--- config.mk ---
export PLATFORM = asap7
export DESIGN_NAME = prog_dumper
export DESIGN_NICKNAME = d
export VERILOG_FILES = /design/src/rtl/prog_dumper_pkg.sv /design/src/rtl/uart_tx_byte.sv /design/src/rtl/prog_dumper.sv
export SDC_FILE = /design/constraint.sdc
export NUM_CORES = 1
export LEC_CHECK = 0
export ABC_CLOCK_PERIOD_IN_PS = 415
export BUFFER_PORTS_ARGS = -buffer_cell BUFx2_ASAP7_75t_R
export CELL_PAD_IN_SITES_DETAIL_PLACEMENT = 1
export CELL_PAD_IN_SITES_GLOBAL_PLACEMENT = 1
export CORE_MARGIN = 1
export CORE_UTILIZATION = 40
export CORNER = BC
export CTS_BUF_LIST = BUFx4_ASAP7_75t_R
export DETAILED_ROUTE_END_ITERATION = 8
export PLACE_DENSITY = 0.75
export REMOVE_ABC_BUFFERS = 1
export SLEW_MARGIN = 20
export SYNTH_ARGS = -nofsm -noshare
export SYNTH_HDL_FRONTEND = slang
export SYNTH_HIERARCHICAL = 1
export SYNTH_MINIMUM_KEEP_SIZE = 0
export SYNTH_SLANG_ARGS = --single-unit
--- constraint.sdc ---
# times in ps, capacitances in fF
create_clock -name clk -period 415 [get_ports clk]
set_input_delay 41.5 -clock clk [delete_from_list [all_inputs] [get_ports clk]]
set_output_delay 41.5 -clock clk [all_outputs]
set_load 3 [all_outputs]
--- src/rtl/prog_dumper_pkg.sv ---
// Shared types and constants for the program dumper and its UART transmitter.
package prog_dumper_pkg;

   localparam int   ADR_W      = 21;
   localparam int   FRAME_BITS = 10;
   localparam logic START_LVL  = 1'b0;
   localparam logic STOP_LVL   = 1'b1;
   localparam logic IDLE_LVL   = 1'b1;

   typedef enum logic [2:0] {
      ST_IDLE = 3'd0,
      ST_READ = 3'd1,
      ST_SEND = 3'd2,
      ST_CSUM = 3'd3,
      ST_FIN  = 3'd4
   } state_e;

   // Running 8-bit checksum: plain modulo-256 sum of the streamed bytes.
   function automatic logic [7:0] csum_add(input logic [7:0] acc, input logic [7:0] b);
      return acc + b;
   endfunction

endpackage

--- src/rtl/uart_tx_byte.sv ---
// 8N1 UART transmitter for one byte per load strobe; idles high.
// A load in the same cycle as frame_done starts the next frame with no gap.
module uart_tx_byte
   import prog_dumper_pkg::*;
#(
   parameter int CLK_DIV = 104
) (
   input  logic       clk,
   input  logic       reset,
   input  logic       load,
   input  logic [7:0] byte_in,
   output logic       tx,
   output logic       frame_done
);

   localparam int             BW        = (CLK_DIV > 1) ? $clog2(CLK_DIV) : 1;
   localparam logic [BW-1:0]  BAUD_LAST = BW'(CLK_DIV - 1);
   localparam logic [3:0]     BIT_LAST  = 4'(FRAME_BITS - 1);

   logic          tx_q, tx_d;
   logic [8:0]    shift_q, shift_d;
   logic [3:0]    bit_q, bit_d;
   logic [BW-1:0] baud_q, baud_d;
   logic          active_q, active_d;
   logic          bit_end_s;

   assign bit_end_s  = active_q && (baud_q == BAUD_LAST);
   assign frame_done = bit_end_s && (bit_q == BIT_LAST);
   assign tx         = tx_q;

   // Next-state: load a new frame, advance to the next bit, or count baud ticks.
   always_comb begin
      tx_d     = tx_q;
      shift_d  = shift_q;
      bit_d    = bit_q;
      baud_d   = baud_q;
      active_d = active_q;
      if (load) begin
         tx_d     = START_LVL;
         shift_d  = {STOP_LVL, byte_in};
         bit_d    = 4'd0;
         baud_d   = {BW{1'b0}};
         active_d = 1'b1;
      end else if (bit_end_s) begin
         baud_d = {BW{1'b0}};
         if (bit_q == BIT_LAST) begin
            active_d = 1'b0;
            tx_d     = IDLE_LVL;
         end else begin
            bit_d   = bit_q + 4'd1;
            tx_d    = shift_q[0];
            shift_d = {IDLE_LVL, shift_q[8:1]};
         end
      end else if (active_q) begin
         baud_d = baud_q + {{(BW-1){1'b0}}, 1'b1};
      end else begin
         baud_d = baud_q;
      end
   end

   // Transmitter state registers; line idles high out of reset.
   always_ff @(posedge clk or posedge reset) begin
      if (reset) begin
         tx_q     <= IDLE_LVL;
         shift_q  <= 9'h1FF;
         bit_q    <= 4'd0;
         baud_q   <= {BW{1'b0}};
         active_q <= 1'b0;
      end else begin
         tx_q     <= tx_d;
         shift_q  <= shift_d;
         bit_q    <= bit_d;
         baud_q   <= baud_d;
         active_q <= active_d;
      end
   end

endmodule

--- src/rtl/prog_dumper.sv ---
// Program dumper: reads a block of external memory and streams it over UART,
// followed by an 8-bit checksum of the streamed bytes.
module prog_dumper
   import prog_dumper_pkg::*;
#(
   parameter int CLK_DIV   = 104,
   parameter int READ_WAIT = 2
) (
   input  logic             clk,
   input  logic             reset,
   input  logic             start,
   input  logic [ADR_W-1:0] start_adr,
   input  logic [ADR_W-1:0] length,
   output logic [ADR_W-1:0] adr,
   input  logic [7:0]       data,
   output logic             read,
   output logic             tx,
   output logic             busy,
   output logic             done
);

   localparam int            WW        = (READ_WAIT > 1) ? $clog2(READ_WAIT) : 1;
   localparam logic [WW-1:0] WAIT_LAST = WW'(READ_WAIT - 1);

   state_e           state_q, state_d;
   logic [ADR_W-1:0] adr_q, adr_d;
   logic [ADR_W-1:0] cnt_q, cnt_d;
   logic [7:0]       csum_q, csum_d;
   logic [WW-1:0]    wait_q, wait_d;
   logic             read_q, read_d;
   logic             busy_q, busy_d;
   logic             done_q, done_d;
   logic             uart_load_s;
   logic [7:0]       uart_byte_s;
   logic             frame_done_s;

   uart_tx_byte #(.CLK_DIV(CLK_DIV)) u_tx (
      .clk        (clk),
      .reset      (reset),
      .load       (uart_load_s),
      .byte_in    (uart_byte_s),
      .tx         (tx),
      .frame_done (frame_done_s)
   );

   // Sequencer: read phase, byte frame, then checksum frame and completion.
   always_comb begin
      state_d     = state_q;
      adr_d       = adr_q;
      cnt_d       = cnt_q;
      csum_d      = csum_q;
      wait_d      = wait_q;
      uart_load_s = 1'b0;
      uart_byte_s = data;
      case (state_q)
         ST_IDLE: begin
            if (start) begin
               if (length != {ADR_W{1'b0}}) begin
                  adr_d   = start_adr;
                  cnt_d   = length;
                  csum_d  = 8'h00;
                  wait_d  = {WW{1'b0}};
                  state_d = ST_READ;
               end else begin
                  state_d = ST_FIN;
               end
            end else begin
               state_d = ST_IDLE;
            end
         end
         ST_READ: begin
            if (wait_q == WAIT_LAST) begin
               // Data is sampled on the edge ending the last read cycle.
               uart_load_s = 1'b1;
               uart_byte_s = data;
               csum_d      = csum_add(csum_q, data);
               state_d     = ST_SEND;
            end else begin
               wait_d = wait_q + {{(WW-1){1'b0}}, 1'b1};
            end
         end
         ST_SEND: begin
            if (frame_done_s) begin
               adr_d = adr_q + {{(ADR_W-1){1'b0}}, 1'b1};
               cnt_d = cnt_q - {{(ADR_W-1){1'b0}}, 1'b1};
               if (cnt_q == {{(ADR_W-1){1'b0}}, 1'b1}) begin
                  // Checksum frame follows the last stop bit back to back.
                  uart_load_s = 1'b1;
                  uart_byte_s = csum_q;
                  state_d     = ST_CSUM;
               end else begin
                  wait_d  = {WW{1'b0}};
                  state_d = ST_READ;
               end
            end else begin
               state_d = ST_SEND;
            end
         end
         ST_CSUM: begin
            if (frame_done_s) begin
               state_d = ST_FIN;
            end else begin
               state_d = ST_CSUM;
            end
         end
         ST_FIN: begin
            state_d = ST_IDLE;
         end
         default: begin
            state_d = ST_IDLE;
         end
      endcase
      read_d = (state_d == ST_READ);
      busy_d = (state_d == ST_READ) || (state_d == ST_SEND) || (state_d == ST_CSUM);
      done_d = (state_d == ST_FIN);
   end

   // State and registered outputs; reset aborts any transfer in progress.
   always_ff @(posedge clk or posedge reset) begin
      if (reset) begin
         state_q <= ST_IDLE;
         adr_q   <= {ADR_W{1'b0}};
         cnt_q   <= {ADR_W{1'b0}};
         csum_q  <= 8'h00;
         wait_q  <= {WW{1'b0}};
         read_q  <= 1'b0;
         busy_q  <= 1'b0;
         done_q  <= 1'b0;
      end else begin
         state_q <= state_d;
         adr_q   <= adr_d;
         cnt_q   <= cnt_d;
         csum_q  <= csum_d;
         wait_q  <= wait_d;
         read_q  <= read_d;
         busy_q  <= busy_d;
         done_q  <= done_d;
      end
   end

   assign adr  = adr_q;
   assign read = read_q;
   assign busy = busy_q;
   assign done = done_q;

endmodule

Yosys cells after proc, flatten, opt, wreduce, memory -nomap -nowiden

Cells that the tools add are included.

Register bits after elaboration: 79
Latch bits: 0
Bits in writable memories: 0
Memory bits (read-only): 0
Bits of input ports: 53
Output and inout bits: 25
Logic and storage cells: 99
Memories kept: 0

Add/subtract/negate cells: 6
Multipliers: 0
Divide/modulo/power cells: 0
Order comparisons: 0
Equal/unequal tests: 16
Shift operators: 0
Multiplexer cells: 47
Bitwise logic cells: 0
Reduce and logical (&&, ||, !) cells: 17

Operators by type and width:

| cell                                                                  | count |
|---|---|
| 21-bit 2-to-1 mux                                                     | 6 |
| 21-bit one-hot mux with 2 select lines                                | 2 |
| 8-bit 2-to-1 mux                                                      | 6 |
| 9-bit 2-to-1 mux                                                      | 3 |
| 21-bit by 1-bit adder with 21-bit output (second input constant)      | 1 |
| 21-bit by 1-bit == test with 1-bit output (second input constant)     | 1 |
| 7-bit 2-to-1 mux                                                      | 3 |
| 21-bit nonzero test                                                   | 1 |
| 21-bit by 1-bit subtractor with 21-bit output (second input constant) | 1 |
| 8-bit one-hot mux with 2 select lines                                 | 1 |
| 3-bit 2-to-1 mux                                                      | 5 |
| 1-bit 2-to-1 mux                                                      | 14 |
| 3-bit by 2-bit == test with 1-bit output (second input constant)      | 4 |
| 4-bit 2-to-1 mux                                                      | 3 |
| 3-bit one-hot mux with 4 select lines                                 | 1 |
| 2-bit != test (second input constant)                                 | 5 |
| 8-bit adder                                                           | 1 |
| 4-bit AND reduction                                                   | 2 |
| 2-bit nonzero test                                                    | 4 |
| 7-bit by 1-bit adder with 7-bit output (second input constant)        | 1 |
| 7-bit == test (second input constant)                                 | 1 |
| 3-bit by 1-bit == test with 1-bit output (second input constant)      | 2 |
| 3-bit nonzero test                                                    | 2 |
| 5-bit AND reduction                                                   | 1 |
| 12 further kinds                                                      | 15 |

Logic depth before layout (Yosys ltp)

Gate-level depths: netlist (run 1).

Depth after elaboration: 8
Depth in mapped cells: 13
Mapped depth without buffers: 9

Modules after synthesis

The synthesis (run 1) kept the hierarchy.

By module, submodules not included:

| module       | instances | cells an instance | area each (µm²) | seq. area each (µm²) |
|---|---|---|---|---|
| prog_dumper  | 1         | 469               | 60.551          | 21.228 |
| uart_tx_byte | 1         | 112               | 17.511          | 7.961 |

Worst setup path after synthesis (run 1)

OpenSTA, ideal clock, no wires.

Path kind: reg-to-reg
From: register cnt_q[11]
To: register u_tx.shift_q[0]
Library setup time: 5.7 ps
Arrival time: 331.2 ps
Data required time: 409.3 ps
Path slack: 78.2 ps
Stages on the path, launching flop included: 12
Buffers on the path: 4
Clock period less this slack: 336.8 ps
Path through: DFFASRHQNx1 > AND4x1 > AND5x1 > AND3x1 > AND4x1 > BUFx2 > AO21x1 > BUFx2 > INVx1 > BUFx2 > BUFx2 > OA221x2

Word-level cells in the longest chain between the ends: 6
Elaborated cells between the ends (all ways): 11
Classes of those cells: eq/ne (2); mux (7); reduce/logical (2)

Ends and longest elaborated chain:

| what                                                                                            | line               | text |
|---|---|---|
| start: declaration                                                                              | prog_dumper.sv:27  | `logic [ADR_W-1:0] cnt_q, cnt_d;` |
| start signal: assignment                                                                        | prog_dumper.sv:123 | `cnt_q <= {ADR_W{1'b0}};` |
| start signal: assignment                                                                        | prog_dumper.sv:132 | `cnt_q <= cnt_d;` |
| 21-bit by 1-bit == test with 1-bit output *                                                     | prog_dumper.sv:86  | `if (cnt_q == {{(ADR_W-1){1'b0}}, 1'b1}) begin` |
| 1-bit 2-to-1 mux *                                                                              | prog_dumper.sv:86  |  |
| 1-bit 2-to-1 mux *                                                                              | prog_dumper.sv:83  | `if (frame_done_s) begin` |
| 1-bit one-hot mux with 2 select lines *                                                         | prog_dumper.sv:55  | `case (state_q)` |
| named net uart_load_s                                                                           | prog_dumper.sv:33  | `logic uart_load_s;` |
| 2-bit by 1-bit != test with 1-bit output (no source line) or 2-bit nonzero test (tied branches) | -                  |  |
| 2-bit AND reduction (no source line)                                                            | -                  |  |
| end signal: assignment                                                                          | uart_tx_byte.sv:71 | `shift_q <= shift_d;` |
| end: declaration                                                                                | uart_tx_byte.sv:21 | `logic [8:0] shift_q, shift_d;` |

Mark *: on every way through the listed nets, which the timed path passes. The rest lies on a longest branch.
A chain may end at the register's enable or synchronous reset.

Worst setup path in the final report (run 1)

From: register cnt_q[11]
To: register u_tx.shift_q[4]

The elaborated chain is that of the path after synthesis.

==> results by group, run 1 <==
STA
  – Final worst path period need: about 370 ps
  – Setup clock skew after layout: 4.044 ps
  – Share of the cycle needed by the critical path after routing: 0.8890
  – Transition time at the pin with the least slew margin: 180.8 ps
  – Setup violators final: 0
  – Final setup TNS: 0 ps
  – Count of endpoints failing hold in the final timing report: 0
  – Worst relative slew slack: 0.4350
  – Setup repair after global routing missed its margin: no
  – Achievable frequency: 2710 MHz
  – Final Worst Setup Slack: 46.06 ps
  – Worst hold margin: ~6 ps
  – Final count of pins violating max slew: 0

Synthesis
  – Avg Synthesized Cell Area: 0.1344 µm²
  – Proportion of register bits with asynchronous set or reset after synthesis: 1.000
  – #FFs+latches synth: 77
  – Main area contributors after synthesis: DFFASRHQNx1_ASAP7_75t_R (37%), AO21x1_ASAP7_75t_R (6.9%), INVx1_ASAP7_75t_R (4.3%), OA21x2_ASAP7_75t_R (3.9%), NAND2x1_ASAP7_75t_R (3.7%)
  – Predominant post-synthesis flop cell: DFFASRHQNx1_ASAP7_75t_R
  – Share of synthesized area occupied by flip-flops and latches: 0.3739
  – Distinct cell type count after synthesis: 48
  – Number of instances in the synthesized netlist: slightly below 600
  – Yosys warning count: 33
  – Most area-hungry cell type in the Yosys netlist: DFFASRHQNx1_ASAP7_75t_R
  – Post-synthesis instance area: roughly 78 µm²
  – Fraction of synthesized cell area taken by the top area cell type: 0.3739

Critical path
  – Worst-path fanout max: 14
  – Setup slack, reg-to-reg: 46 ps
  – Critical Path Max Stage Delay: between 50 and 60 ps
  – R2R depth: 9
  – Levels on crit path: 9
  – Critical path arrival: around 400 ps
  – Most Frequent Cell on Critical Path: AND4x1_ASAP7_75t_R
  – R2R Path Start: cnt_q[11]
  – Element type at the critical path start: register
  – Critical Path, Cell by Cell: AND4x1, AND5x1, AND3x1, AND4x1, AO21x1, INVx1, NAND2x1, OR3x1, OA221x2
  – Critical path class: register to register
  – Kind of cell with the highest combined delay on the critical path: simple AND/OR/NAND/NOR gates
  – Critical path data required time: 451 ps
  – Cell with the biggest individual delay on the critical path: DFFASRHQNx1_ASAP7_75t_R
  – Critical Path Sink Type: register
  – Crit path buf inv count: 1
  – R2R Path End: u_tx/shift_q[4]

Route
  – Routed Antenna Nets: 0
  – WL/cell: 2.198 µm
  – Number of vias after detailed routing: 6050
  – 1st-iter DRT viols: 104
  – Detailed-routing wirelength on M2: between 700 and 800 µm
  – M3 wire length: 938 µm
  – WL M4: around 120 µm
  – Total wire length: 1818 µm
  – Count of TritonRoute iterations in the first routing pass: 4
  – Uppermost routed layer: M5
  – Number of remaining DRC errors: 0
  – Vias per std cell: around 7.3

Outcome
  – Outcome: finished, final reports clean

Final layout
  – Top library cells by usage in the layout, fill and taps aside: INVx1_ASAP7_75t_R (77), DFFASRHQNx1_ASAP7_75t_R (77), TIEHIx1_ASAP7_75t_R (77), BUFx2_ASAP7_75t_R (77), AO21x1_ASAP7_75t_R (62)
  – Antenna cell count: 0
  – Layout net count: 774
  – Share of final-layout standard cells stronger than drive strength 1: 0.2924
  – Layout Area Growth over Synthesis: 14.48%
  – Finished Layout Cells: 827

Clock tree
  – CTS Root Cell: BUFx4_ASAP7_75t_R
  – Post-CTS setup repair buffer count: 0
  – Maximum clock insertion buffer count: 2
  – Sink count of the clock tree: 77
  – Source-to-sink clock delay at the later pin of the worst-skew pair: between 40 and 50 ps
  – Maximum level of the CTS H-tree: 3
  – Number of resized instances in the post-cts repair step: 0
  – Number of buffers inserted during clock tree synthesis: 9
  – Cts-stage hold buffer count: 0
  – CTS tree: built
  – Clock transition at the register clock pins on the worst setup and hold paths after CTS: 20 ps

Hold path
  – Cell depth of the worst min-delay path: 3
  – Hold EP: adr[13]
  – Launch point of the worst hold path: start_adr[13]
  – Path category of the worst min-delay check: input pin to register

Floorplanning
  – Core box area: 191.8 µm²
  – # rows: 51
  – Top-level I/O count: 78
  – Initial Utilization: 0.4069
  – Horizontal die dimension: 15.97 µm
  – Area of the die: 255.0 µm²
  – Die Height: 15.97 µm

Placed design
  – Count of port buffers added during placement: 77
  – Routability cong.: about 0.56
  – HPWL reported at the end of detailed placement: 1373 µm
  – Cells after DPL: 811
  – Pre-CTS setup slack: between 50 and 60 ps

Global routing
  – Wire length of the first global-routing pass: 2925 µm
  – Largest net degree at the start of global routing: 36
  – Combined global-route utilization of all metal layers: 0.08614
  – Vias in the first global route: 5968
  – Leftover overflow at the end of global routing: 0

Pwr
  – Internal portion of total power: 0.8960 mW
  – Reg power frac: 0.382
  – VDD IR-drop max: 3800 µV
  – Net switching power figure: 0.7159 mW
  – Total leakage power: between 40 and 50 nW
  – Fraction of power spent switching nets: 0.4441
  – Portion of total power attributed to the clock network: 0.103
  – Proportion of power drawn by combinational gates: 0.514
  – Power Density: 18040 mW/mm²

Flow run
  – Number of max-cap violations: 0
[layout make-up]
class | count | area (µm²)
timing repair buffer | 87 | 6.488
tap | 102 | 2.974
tie | 77 | 3.368
multi-input combinational | 390 | 42.47
clock inverter | 7 | 0.5249
fill | 1290 | 102.5
clock buffer | 9 | 0.9185
sequential | 77 | 29.19
inverter | 78 | 3.426
[stage by stage]
step	instance area (µm²)	total power, mW	util
detailed placement	87.92	1.453	0.4583
CTS	89.36	1.617	0.4658
floorplan	78.46	1.286	-
global placement	87.92	1.434	0.4583
global route	89.36	1.673	0.4658
finish	89.36	1.612	0.4658
[layer usage]
metal  up-vias  track usage
M1        2277            -
M2        3441       0.1906
M3         283       0.1823
M4          49      0.01996
M5           0      0.02511
M6           0            0
M7           -            0
[registers in the layout, indices dropped and copies added (netlist names)]
register,flops
read,1
u_tx/bit_q,4
u_tx/active_q,1
wait_q,1
adr,21
busy,1
cnt_q,21
csum_q,8
u_tx/shift_q,8
u_tx/tx,1
u_tx/baud_q,7
state_q,2
done,1
[kinds of logic (layout without fill, tap and decap cells)]
group / count (synthesis) / count (layout) / synth area share
AO/OA/AOI/OAI: 210 / 210 / 0.3136
XOR/XNOR: 6 / 6 / 0.01233
adder cells (fa/ha/maj): 6 / 6 / 0.01102
buffers and inverters: 112 / 181 / 0.08087
flip-flops: 77 / 77 / 0.3739
other: 2 / 77 / 0.001121
AND/OR/NAND/NOR: 168 / 168 / 0.2071
[power groups by stage]
stage	Sequential, mW	Combinational, mW	Clock [mW]
4_1_cts	0.616	0.831	0.170
5_1_grt	0.628	0.867	0.177
3_3_place_gp	0.619	0.815	0
6_report	0.617	0.829	0.166
3_5_place_dp	0.624	0.829	0
2_1_floorplan	0.611	0.676	0
[cells in the mapped netlist, types with 10 or more instances]
cell type	count
AND2x2_ASAP7_75t_R	18
DFFASRHQNx1_ASAP7_75t_R	77
OA211x2_ASAP7_75t_R	11
OR2x2_ASAP7_75t_R	12
AOI21x1_ASAP7_75t_R	24
INVx1_ASAP7_75t_R	77
BUFx2_ASAP7_75t_R	26
AOI22x1_ASAP7_75t_R	10
OR4x1_ASAP7_75t_R	11
OA21x2_ASAP7_75t_R	30
NAND2x1_ASAP7_75t_R	33
AO21x1_ASAP7_75t_R	62
NOR2x1_ASAP7_75t_R	18
AND3x1_ASAP7_75t_R	18
OAI21x1_ASAP7_75t_R	24
OR3x1_ASAP7_75t_R	27
[worst register-to-register path, stage delays in order (launching register included)]
cell                     delay, ps
DFFASRHQNx1_ASAP7_75t_R         56
AND4x1_ASAP7_75t_R              33
AND5x1_ASAP7_75t_R              36
AND3x1_ASAP7_75t_R              20
AND4x1_ASAP7_75t_R              48
AO21x1_ASAP7_75t_R              44
INVx1_ASAP7_75t_R               53
NAND2x1_ASAP7_75t_R             34
OR3x1_ASAP7_75t_R               18
OA221x2_ASAP7_75t_R             16
[worst max-delay path by stage]
| stage | from | end | slack, ps |
|---|---|---|---|
| after floorplan | state_q[1] | u_tx/shift_q[0] | -23 |
| after global placement | cnt_q[11] | u_tx/shift_q[4] | 59 |
| after detailed placement | cnt_q[11] | u_tx/shift_q[4] | 51 |
| after CTS | cnt_q[11] | u_tx/shift_q[1] | 48 |
| after global routing | cnt_q[11] | u_tx/shift_q[1] | 34 |
| final | cnt_q[11] | u_tx/shift_q[4] | 46 |
(Power assumes the default switching activity.)
==> run 2, diff against run 1 <==
--- a/config.mk
+++ b/config.mk
@@ -19,6 +19,4 @@
 export SLEW_MARGIN = 20
 export SYNTH_ARGS = -nofsm -noshare
 export SYNTH_HDL_FRONTEND = slang
-export SYNTH_HIERARCHICAL = 1
-export SYNTH_MINIMUM_KEEP_SIZE = 0
 export SYNTH_SLANG_ARGS = --single-unit
==> run 2 against run 1 <==
Effect of this change: setup slack gained 13 ps; combinational power grew 3.6%; global-route usage grew 0.53 points; clock-buffer cell count grew 3; critical path depth shrank 3; sequential power shrank 2%; area after synthesis shrank 2.7%; critical endpoint is now adr[8]; largest cell class unchanged; largest power group unchanged.
==> results by group, run 2 <==
STA
  – Setup clock skew after layout: 3.705 ps (-0.3391 ps)
  – Final count of pins violating max slew: 0 (unchanged)
  – Setup violators final: 0 (unchanged)
  – Count of endpoints failing hold in the final timing report: 0 (unchanged)
  – Setup repair after global routing missed its margin: no
  – Transition time at the pin with the least slew margin: 188.0 ps (+7.261 ps)
  – Worst hold margin: 6.742 ps (+0.7319 ps)
  – Final setup TNS: 0 ps (unchanged)
  – Share of the cycle needed by the critical path after routing: 0.8567 (-0.03226)
  – Achievable frequency: 2813 MHz (+3.8%)
  – Final worst path period need: 355.6 ps (-13.39 ps)
  – Worst relative slew slack: 0.4124 (-0.02269)

Global routing
  – Vias in the first global route: 5876 (-1.5%)
  – Wire length of the first global-routing pass: 2931 µm (+0.21%)
  – Combined global-route utilization of all metal layers: 0.09147 (+0.005327)
  – Leftover overflow at the end of global routing: 0 (unchanged)
  – Largest net degree at the start of global routing: 53 (+47%)

Synthesis
  – Post-synthesis instance area: 75.93 µm² (-2.7%)
  – Yosys warning count: 1 (-97%)
  – Proportion of register bits with asynchronous set or reset after synthesis: 1.000 (unchanged)
  – Library cell with the highest instance count after synthesis: DFFASRHQNx1_ASAP7_75t_R
  – Avg Synthesized Cell Area: 0.1349 µm² (+0.38%)
  – Fraction of synthesized cell area taken by the top area cell type: 0.3894 (+0.01547)
  – Share of synthesized area occupied by flip-flops and latches: 0.3894 (+0.01547)
  – Distinct cell type count after synthesis: 38 (-21%)
  – Main area contributors after synthesis: DFFASRHQNx1_ASAP7_75t_R (39%), AO21x1_ASAP7_75t_R (5.6%), INVx1_ASAP7_75t_R (4.2%), OA21x2_ASAP7_75t_R (4.0%), OAI21x1_ASAP7_75t_R (3.2%)
  – #FFs+latches synth: 78 (+1.3%)
  – Number of instances in the synthesized netlist: 563 (-3.1%)
  – Most area-hungry cell type in the Yosys netlist: DFFASRHQNx1_ASAP7_75t_R
  – Predominant post-synthesis flop cell: DFFASRHQNx1_ASAP7_75t_R
  – Commonest cells in the netlist: DFFASRHQNx1_ASAP7_75t_R (78), INVx1_ASAP7_75t_R (73), AO21x1_ASAP7_75t_R (49), OA21x2_ASAP7_75t_R (30), NAND2x1_ASAP7_75t_R (26)

Clock tree
  – Maximum level of the CTS H-tree: 3 (unchanged)
  – Maximum clock insertion buffer count: 2 (unchanged)
  – Source-to-sink clock delay at the later pin of the worst-skew pair: 48 ps (about the same)
  – Clock transition at the register clock pins on the worst setup and hold paths after CTS: 18 ps (-2 ps)
  – CTS Root Cell: BUFx4_ASAP7_75t_R
  – CTS tree: built
  – Post-CTS setup repair buffer count: 0 (unchanged)
  – Sink count of the clock tree: 78 (+1.3%)
  – Cts-stage hold buffer count: 0 (unchanged)
  – Number of resized instances in the post-cts repair step: 0 (unchanged)
  – Number of buffers inserted during clock tree synthesis: 9 (unchanged)

Critical path
  – Critical Path, Cell by Cell: AND2x2, AND2x2, OAI21x1, AND3x4, OA211x2, AOI21x1
  – Setup slack, reg-to-reg: 59 ps (+13 ps)
  – Critical path data required time: 450 ps (about the same)
  – R2R Path End: adr[8]
  – Cell with the biggest individual delay on the critical path: DFFASRHQNx1_ASAP7_75t_R
  – Element type at the critical path start: register
  – R2R Path Start: state_q[0]
  – Critical Path Max Stage Delay: 65 ps (+9 ps)
  – Worst-path fanout max: 50 (+36)
  – R2R depth: 6 (-3)
  – Critical Path Sink Type: register
  – Critical path arrival: 391 ps (-14 ps)
  – Most Frequent Cell on Critical Path: AND2x2_ASAP7_75t_R
  – Critical path class: register to register

Pwr
  – Portion of total power attributed to the clock network: 0.103 (about the same)
  – Internal portion of total power: 0.9015 mW (+0.62%)
  – Reg power frac: 0.370 (-0.012)
  – Power Density: 18720 mW/mm² (+3.8%)
  – Fraction of power spent switching nets: 0.4464 (+0.002333)
  – VDD IR-drop max: 3225 µV (-15%)
  – Net switching power figure: 0.7271 mW (+1.6%)
  – Total leakage power: 42.54 nW (-3.3%)
  – Proportion of power drawn by combinational gates: 0.527 (+0.013)

Final layout
  – Share of final-layout standard cells stronger than drive strength 1: 0.2681 (-0.02433)
  – Layout net count: 756 (-2.3%)
  – Fillcell total: 1280 (-0.78%)
  – Top library cells by usage in the layout, fill and taps aside: DFFASRHQNx1_ASAP7_75t_R (78), TIEHIx1_ASAP7_75t_R (78), BUFx2_ASAP7_75t_R (77)
  – Antenna cell count: 0 (unchanged)
  – Sequential standard cell area: 29.57 µm² (+1.3%)
  – Area of the multi-input gates: 40.33 µm² (-5.0%)
  – Layout Area Growth over Synthesis: 14.57% (about the same)

Placed design
  – HPWL reported at the end of detailed placement: 1380 µm (+0.47%)
  – Routability cong.: 0.5614 (-0.41%)
  – Count of port buffers added during placement: 77 (unchanged)

Hold path
  – Cell depth of the worst min-delay path: 3 (unchanged)
  – Path category of the worst min-delay check: input pin to register
  – Hold EP: adr[7]
  – Launch point of the worst hold path: start_adr[7]

Route
  – WL/cell: 2.294 µm (+4.4%)
  – 1st-iter DRT viols: 119 (+14%)
  – Count of TritonRoute iterations in the first routing pass: 3 (-1)
  – Vias per std cell: 7.518 (+2.8%)
  – Routed Antenna Nets: 0 (unchanged)
  – Number of remaining DRC errors: 0 (unchanged)
  – Number of vias after detailed routing: 6052 (+0.033%)
  – Total wire length: 1847 µm (+1.6%)

Outcome
  – Outcome: finished, final reports clean

Floorplanning
  – Die Height: 15.78 µm (-1.2%)
  – Core box area: 185.2 µm² (-3.5%)
  – Top-level I/O count: 78 (unchanged)
  – Initial Utilization: 0.4101 (+0.003182)
  – Area of the die: 248.9 µm² (-2.4%)
  – Horizontal die dimension: 15.78 µm (-1.2%)
  – # rows: 50 (-2.0%)

Flow run
  – Number of max-cap violations: 0 (unchanged)
[run 2: cell types whose count changed after synthesis, moves of 5 or more]
| cell | delta |
|---|---|
| NOR2x1_ASAP7_75t_R | +6 |
| AO22x1_ASAP7_75t_R | +6 |
| AND3x1_ASAP7_75t_R | +5 |
| NAND2x1_ASAP7_75t_R | -7 |
| OA221x2_ASAP7_75t_R | -7 |
| AOI21x1_ASAP7_75t_R | -6 |
| AO21x1_ASAP7_75t_R | -13 |
| AO32x1_ASAP7_75t_R | +6 |
[run 2: stage by stage]
step | utilization | std cells | power (mW) | instance area [µm²] | setup WS (ps)
5_1_grt | 0.4698 | 805 | 1.689 | 87.00 | 56.77
3_3_place_gp | 0.4623 | 790 | 1.445 | 85.60 | 97.70
3_5_place_dp | 0.4623 | 790 | 1.466 | 85.60 | 91.44
6_report | 0.4698 | 805 | 1.629 | 87.00 | 59.45
2_1_floorplan | - | 608 | 1.298 | 76.50 | 24.94
4_1_cts | 0.4698 | 805 | 1.631 | 87.00 | 88.30
[run 2: critical path: cells and delay by family (launching register included)]
kind,cells,cell delay [ps]
AO/OA/AOI/OAI,3,102
flip-flops,1,65
AND/OR/NAND/NOR,3,133
[run 2: area by class of cell]
cell class / count / share of cell area
inverters: 73 / 0.03687
well taps: 100 / 0.03352
clock inverters: 3 / 0.002011
tie cells: 78 / 0.03922
repair buffers: 82 / 0.07089
multi-input cells: 379 / 0.4635
clock buffers: 12 / 0.01408
flip-flops and latches: 78 / 0.3399
[run 2: power by group through the flow]
stage               sequential, mW  combinational, mW  clock (mW)
global placement             0.603              0.842           0
CTS                          0.602              0.859       0.170
global route                 0.612              0.898       0.179
floorplan                    0.594              0.704           0
detailed placement           0.610              0.856           0
finish                       0.602              0.859       0.168
[run 2: worst max path at each step]
stage | start | to | slack, ps | cells past startpoint
2_1_floorplan | state_q[1] | adr[6] | 25 | 6
3_3_place_gp | state_q[0] | adr[3] | 98 | 7
3_5_place_dp | state_q[0] | adr[3] | 91 | 7
4_1_cts | state_q[0] | adr[3] | 88 | 7
5_1_grt | state_q[0] | adr[8] | 57 | 6
6_report | state_q[0] | adr[8] | 59 | 6
[run 2: routing by layer]
metal	wire, µm	part of all wire	GRT usage	up-vias
M7	0	0	0	-
M6	0	0	0	0
M5	54	0.029	0.02429	0
M4	154	0.083	0.02242	61
M3	952	0.52	0.1974	351
M2	685	0.37	0.2001	3425
M1	-	-	-	2215
[run 2: kinds of logic after synthesis]
kind of cell,after synthesis,share of synthesized area
AOI/OAI and AO/OA,190,0.2853
xor gates and xnor gates,6,0.01267
adders and majority gates,6,0.01229
buffers and inverters,105,0.07892
DFF,78,0.3894
other,1,0.0005760
and+or+nand+nor,177,0.2208
==> run 3, diff against run 2 <==
--- a/config.mk
+++ b/config.mk
@@ -5,7 +5,7 @@
 export SDC_FILE = /design/constraint.sdc
 export NUM_CORES = 1
 export LEC_CHECK = 0
-export ABC_CLOCK_PERIOD_IN_PS = 415
+export ABC_CLOCK_PERIOD_IN_PS = 400
 export BUFFER_PORTS_ARGS = -buffer_cell BUFx2_ASAP7_75t_R
 export CELL_PAD_IN_SITES_DETAIL_PLACEMENT = 1
 export CELL_PAD_IN_SITES_GLOBAL_PLACEMENT = 1
@@ -15,6 +15,7 @@
 export CTS_BUF_LIST = BUFx4_ASAP7_75t_R
 export DETAILED_ROUTE_END_ITERATION = 8
 export PLACE_DENSITY = 0.75
+export RECOVER_POWER = 50
 export REMOVE_ABC_BUFFERS = 1
 export SLEW_MARGIN = 20
 export SYNTH_ARGS = -nofsm -noshare
==> constraint.sdc (replaced) <==
# times in ps, capacitances in fF
create_clock -name clk -period 400 [get_ports clk]
set_input_delay 40 -clock clk [delete_from_list [all_inputs] [get_ports clk]]
set_output_delay 40 -clock clk [all_outputs]
set_load 3 [all_outputs]
==> run 3 against run 2 <==
Effect of this change: the flow now finishes with violations (max-capacitance violations, max-slew violations); first-iteration DRC count increased by 44%; sequential share of layout area increased by 0.080 points; setup slack improved by 5.4 ps; critical path depth unchanged; clock-buffer cell count decreased by 3; total power increased by 2.8%; clock power decreased by 2%; non-clock buffer count unchanged; critical path type unchanged; largest power group unchanged.
==> results by group, run 3 (same netlist as run 2, synthesis figures left out) <==
Outcome
  – Outcome: finished with violations
  – Violated checks: max-capacitance violations, max-slew violations

Route
  – Total wire length: 1850 µm (+0.16%)
  – Number of remaining DRC errors: 0 (unchanged)
  – 1st-iter DRT viols: 171 (+44%)
  – Vias per std cell: 7.530 (+0.17%)
  – Number of vias after detailed routing: 6062 (+0.17%)
  – Routed Antenna Nets: 0 (unchanged)
  – Count of TritonRoute iterations in the first routing pass: 3 (unchanged)
  – WL/cell: 2.298 µm (+0.16%)

Placed design
  – Count of port buffers added during placement: 77 (unchanged)
  – Cell area reported after detailed placement: 85.54 µm² (about the same)
  – HPWL reported at the end of detailed placement: 1351 µm (-2.1%)
  – Routability cong.: 0.5566 (-0.86%)

Clock tree
  – CTS tree: built
  – Maximum clock insertion buffer count: 2 (unchanged)
  – Maximum level of the CTS H-tree: 3 (unchanged)
  – Cts-stage hold buffer count: 0 (unchanged)
  – Clock transition at the register clock pins on the worst setup and hold paths after CTS: 18 ps (about the same)
  – Number of buffers inserted during clock tree synthesis: 9 (unchanged)
  – Sink count of the clock tree: 78 (unchanged)
  – Number of resized instances in the post-cts repair step: 0 (unchanged)
  – Post-CTS setup repair buffer count: 0 (unchanged)
  – Source-to-sink clock delay at the later pin of the worst-skew pair: 48 ps (about the same)
  – CTS Root Cell: BUFx4_ASAP7_75t_R

STA
  – Final setup TNS: 0 ps (unchanged)
  – Achievable frequency: 2983 MHz (+6.1%)
  – Worst hold margin: 4.536 ps (-2.205 ps)
  – Setup repair after global routing missed its margin: no
  – Count of endpoints failing hold in the final timing report: 0 (unchanged)
  – Final worst path period need: 335.2 ps (-20.37 ps)
  – Worst relative slew slack: -0.05149 (-0.4638)
  – Share of the cycle needed by the critical path after routing: 0.8379 (-0.01880)
  – Setup violators final: 0 (unchanged)
  – Setup clock skew after layout: 2.770 ps (-0.9352 ps)
  – Final count of pins violating max slew: 48 (+48)
  – Transition time at the pin with the least slew margin: 336.5 ps (+148.4 ps)

Critical path
  – Critical path data required time: 434 ps (-16 ps)
  – Element type at the critical path start: register
  – Critical path class: register to register
  – Critical Path Sink Type: register
  – Worst-path fanout max: 50 (unchanged)
  – Critical path arrival: 369 ps (-21 ps)

Final layout
  – Sequential standard cell area: 29.57 µm² (unchanged)
  – Layout Area Growth over Synthesis: 14.30%
  – Top library cells by usage in the layout, fill and taps aside: DFFASRHQNx1_ASAP7_75t_R (78), TIEHIx1_ASAP7_75t_R (78), BUFx2_ASAP7_75t_R (78)
  – Final cell area excluding filler cells: 86.79 µm² (-0.23%)
  – Share of final-layout standard cells stronger than drive strength 1: 0.2667 (-0.001418)
  – Area of the multi-input gates: 40.33 µm² (unchanged)
  – Layout net count: 756 (unchanged)
  – Fillcell total: 1238 (-3.3%)
  – Antenna cell count: 0 (unchanged)

Floorplanning
  – Horizontal die dimension: 15.78 µm (unchanged)
  – Top-level I/O count: 78 (unchanged)
  – Initial Utilization: 0.4101 (unchanged)
  – Core box area: 185.2 µm² (unchanged)
  – Die Height: 15.78 µm (unchanged)
  – Area of the die: 248.9 µm² (unchanged)
  – # rows: 50 (unchanged)

Flow run
  – Number of max-cap violations: 1 (+1)

Pwr
  – VDD IR-drop max: 3320 µV (+3.0%)
  – Power Density: 19290 mW/mm² (+3.0%)
  – Total leakage power: 42.30 nW (-0.57%)

Global routing
  – Largest net degree at the start of global routing: 51 (-3.8%)
  – Wire length of the first global-routing pass: 2935 µm (+0.14%)
  – Vias in the first global route: 5918 (+0.71%)
  – Combined global-route utilization of all metal layers: 0.09132 (-0.0001512)
  – Leftover overflow at the end of global routing: 0 (unchanged)

Hold path
  – Path category of the worst min-delay check: input pin to register
[run 3: final timing paths]
check,from,endpoint,slack [ps],depth (start not counted)
worst max-delay path,state_q[0],adr[8],65,6
max in group asynchronous,reset,adr[8],197,3
worst min-delay path,length[10],cnt_q[10],5,3
worst min register to register,csum_q[0],u_tx.shift_q[0],38,1
min in group asynchronous,reset,u_tx.baud_q[5],73,2
worst max register to register,state_q[0],adr[8],65,6
[run 3: power breakdown]
| part | switching [mW] | internal (mW) |
|---|---|---|
| Combinational | 0.490 | 0.396 |
| Sequential | 0.162 | 0.462 |
| Clock | 0.105 | 0.0591 |
| Total | 0.757 | 0.917 |
[run 3: area by class of cell]
type	count	area share
clock buffers	9	0.01058
repair buffers	82	0.07022
flip-flops and latches	78	0.3407
clock inverters	6	0.004200
multi-input cells	379	0.4646
tie cells	78	0.03931
well taps	100	0.03360
inverters	73	0.03679
[run 3: per-layer routing]
| metal | GRT usage | up-vias | wire (µm) |
|---|---|---|---|
| M1 | - | 2215 | - |
| M2 | 0.2037 | 3463 | 693 |
| M3 | 0.1928 | 331 | 949 |
| M4 | 0.02322 | 53 | 153 |
| M5 | 0.02462 | 0 | 53 |
| M6 | 0 | 0 | 0 |
| M7 | 0 | - | 0 |
[run 3: worst max-delay path, cell delays in order, from the launching register on]
cell	delay, ps
DFFASRHQNx1_ASAP7_75t_R	65
AND2x2_ASAP7_75t_R	35
AND2x2_ASAP7_75t_R	58
OAI21x1_ASAP7_75t_R	29
AND3x4_ASAP7_75t_R	51
OA211x2_ASAP7_75t_R	53
AOI21x1_ASAP7_75t_R	10
[run 3: per-stage QoR]
step | power, mW | setup WS (ps) | util | instances
after floorplan | 1.347 | 9.942 | - | 608
after global placement | 1.496 | 81.89 | 0.4620 | 790
after detailed placement | 1.513 | 79.96 | 0.4620 | 790
after CTS | 1.675 | 74.23 | 0.4689 | 805
after global routing | 1.735 | 58.11 | 0.4687 | 805
final | 1.674 | 64.82 | 0.4687 | 805
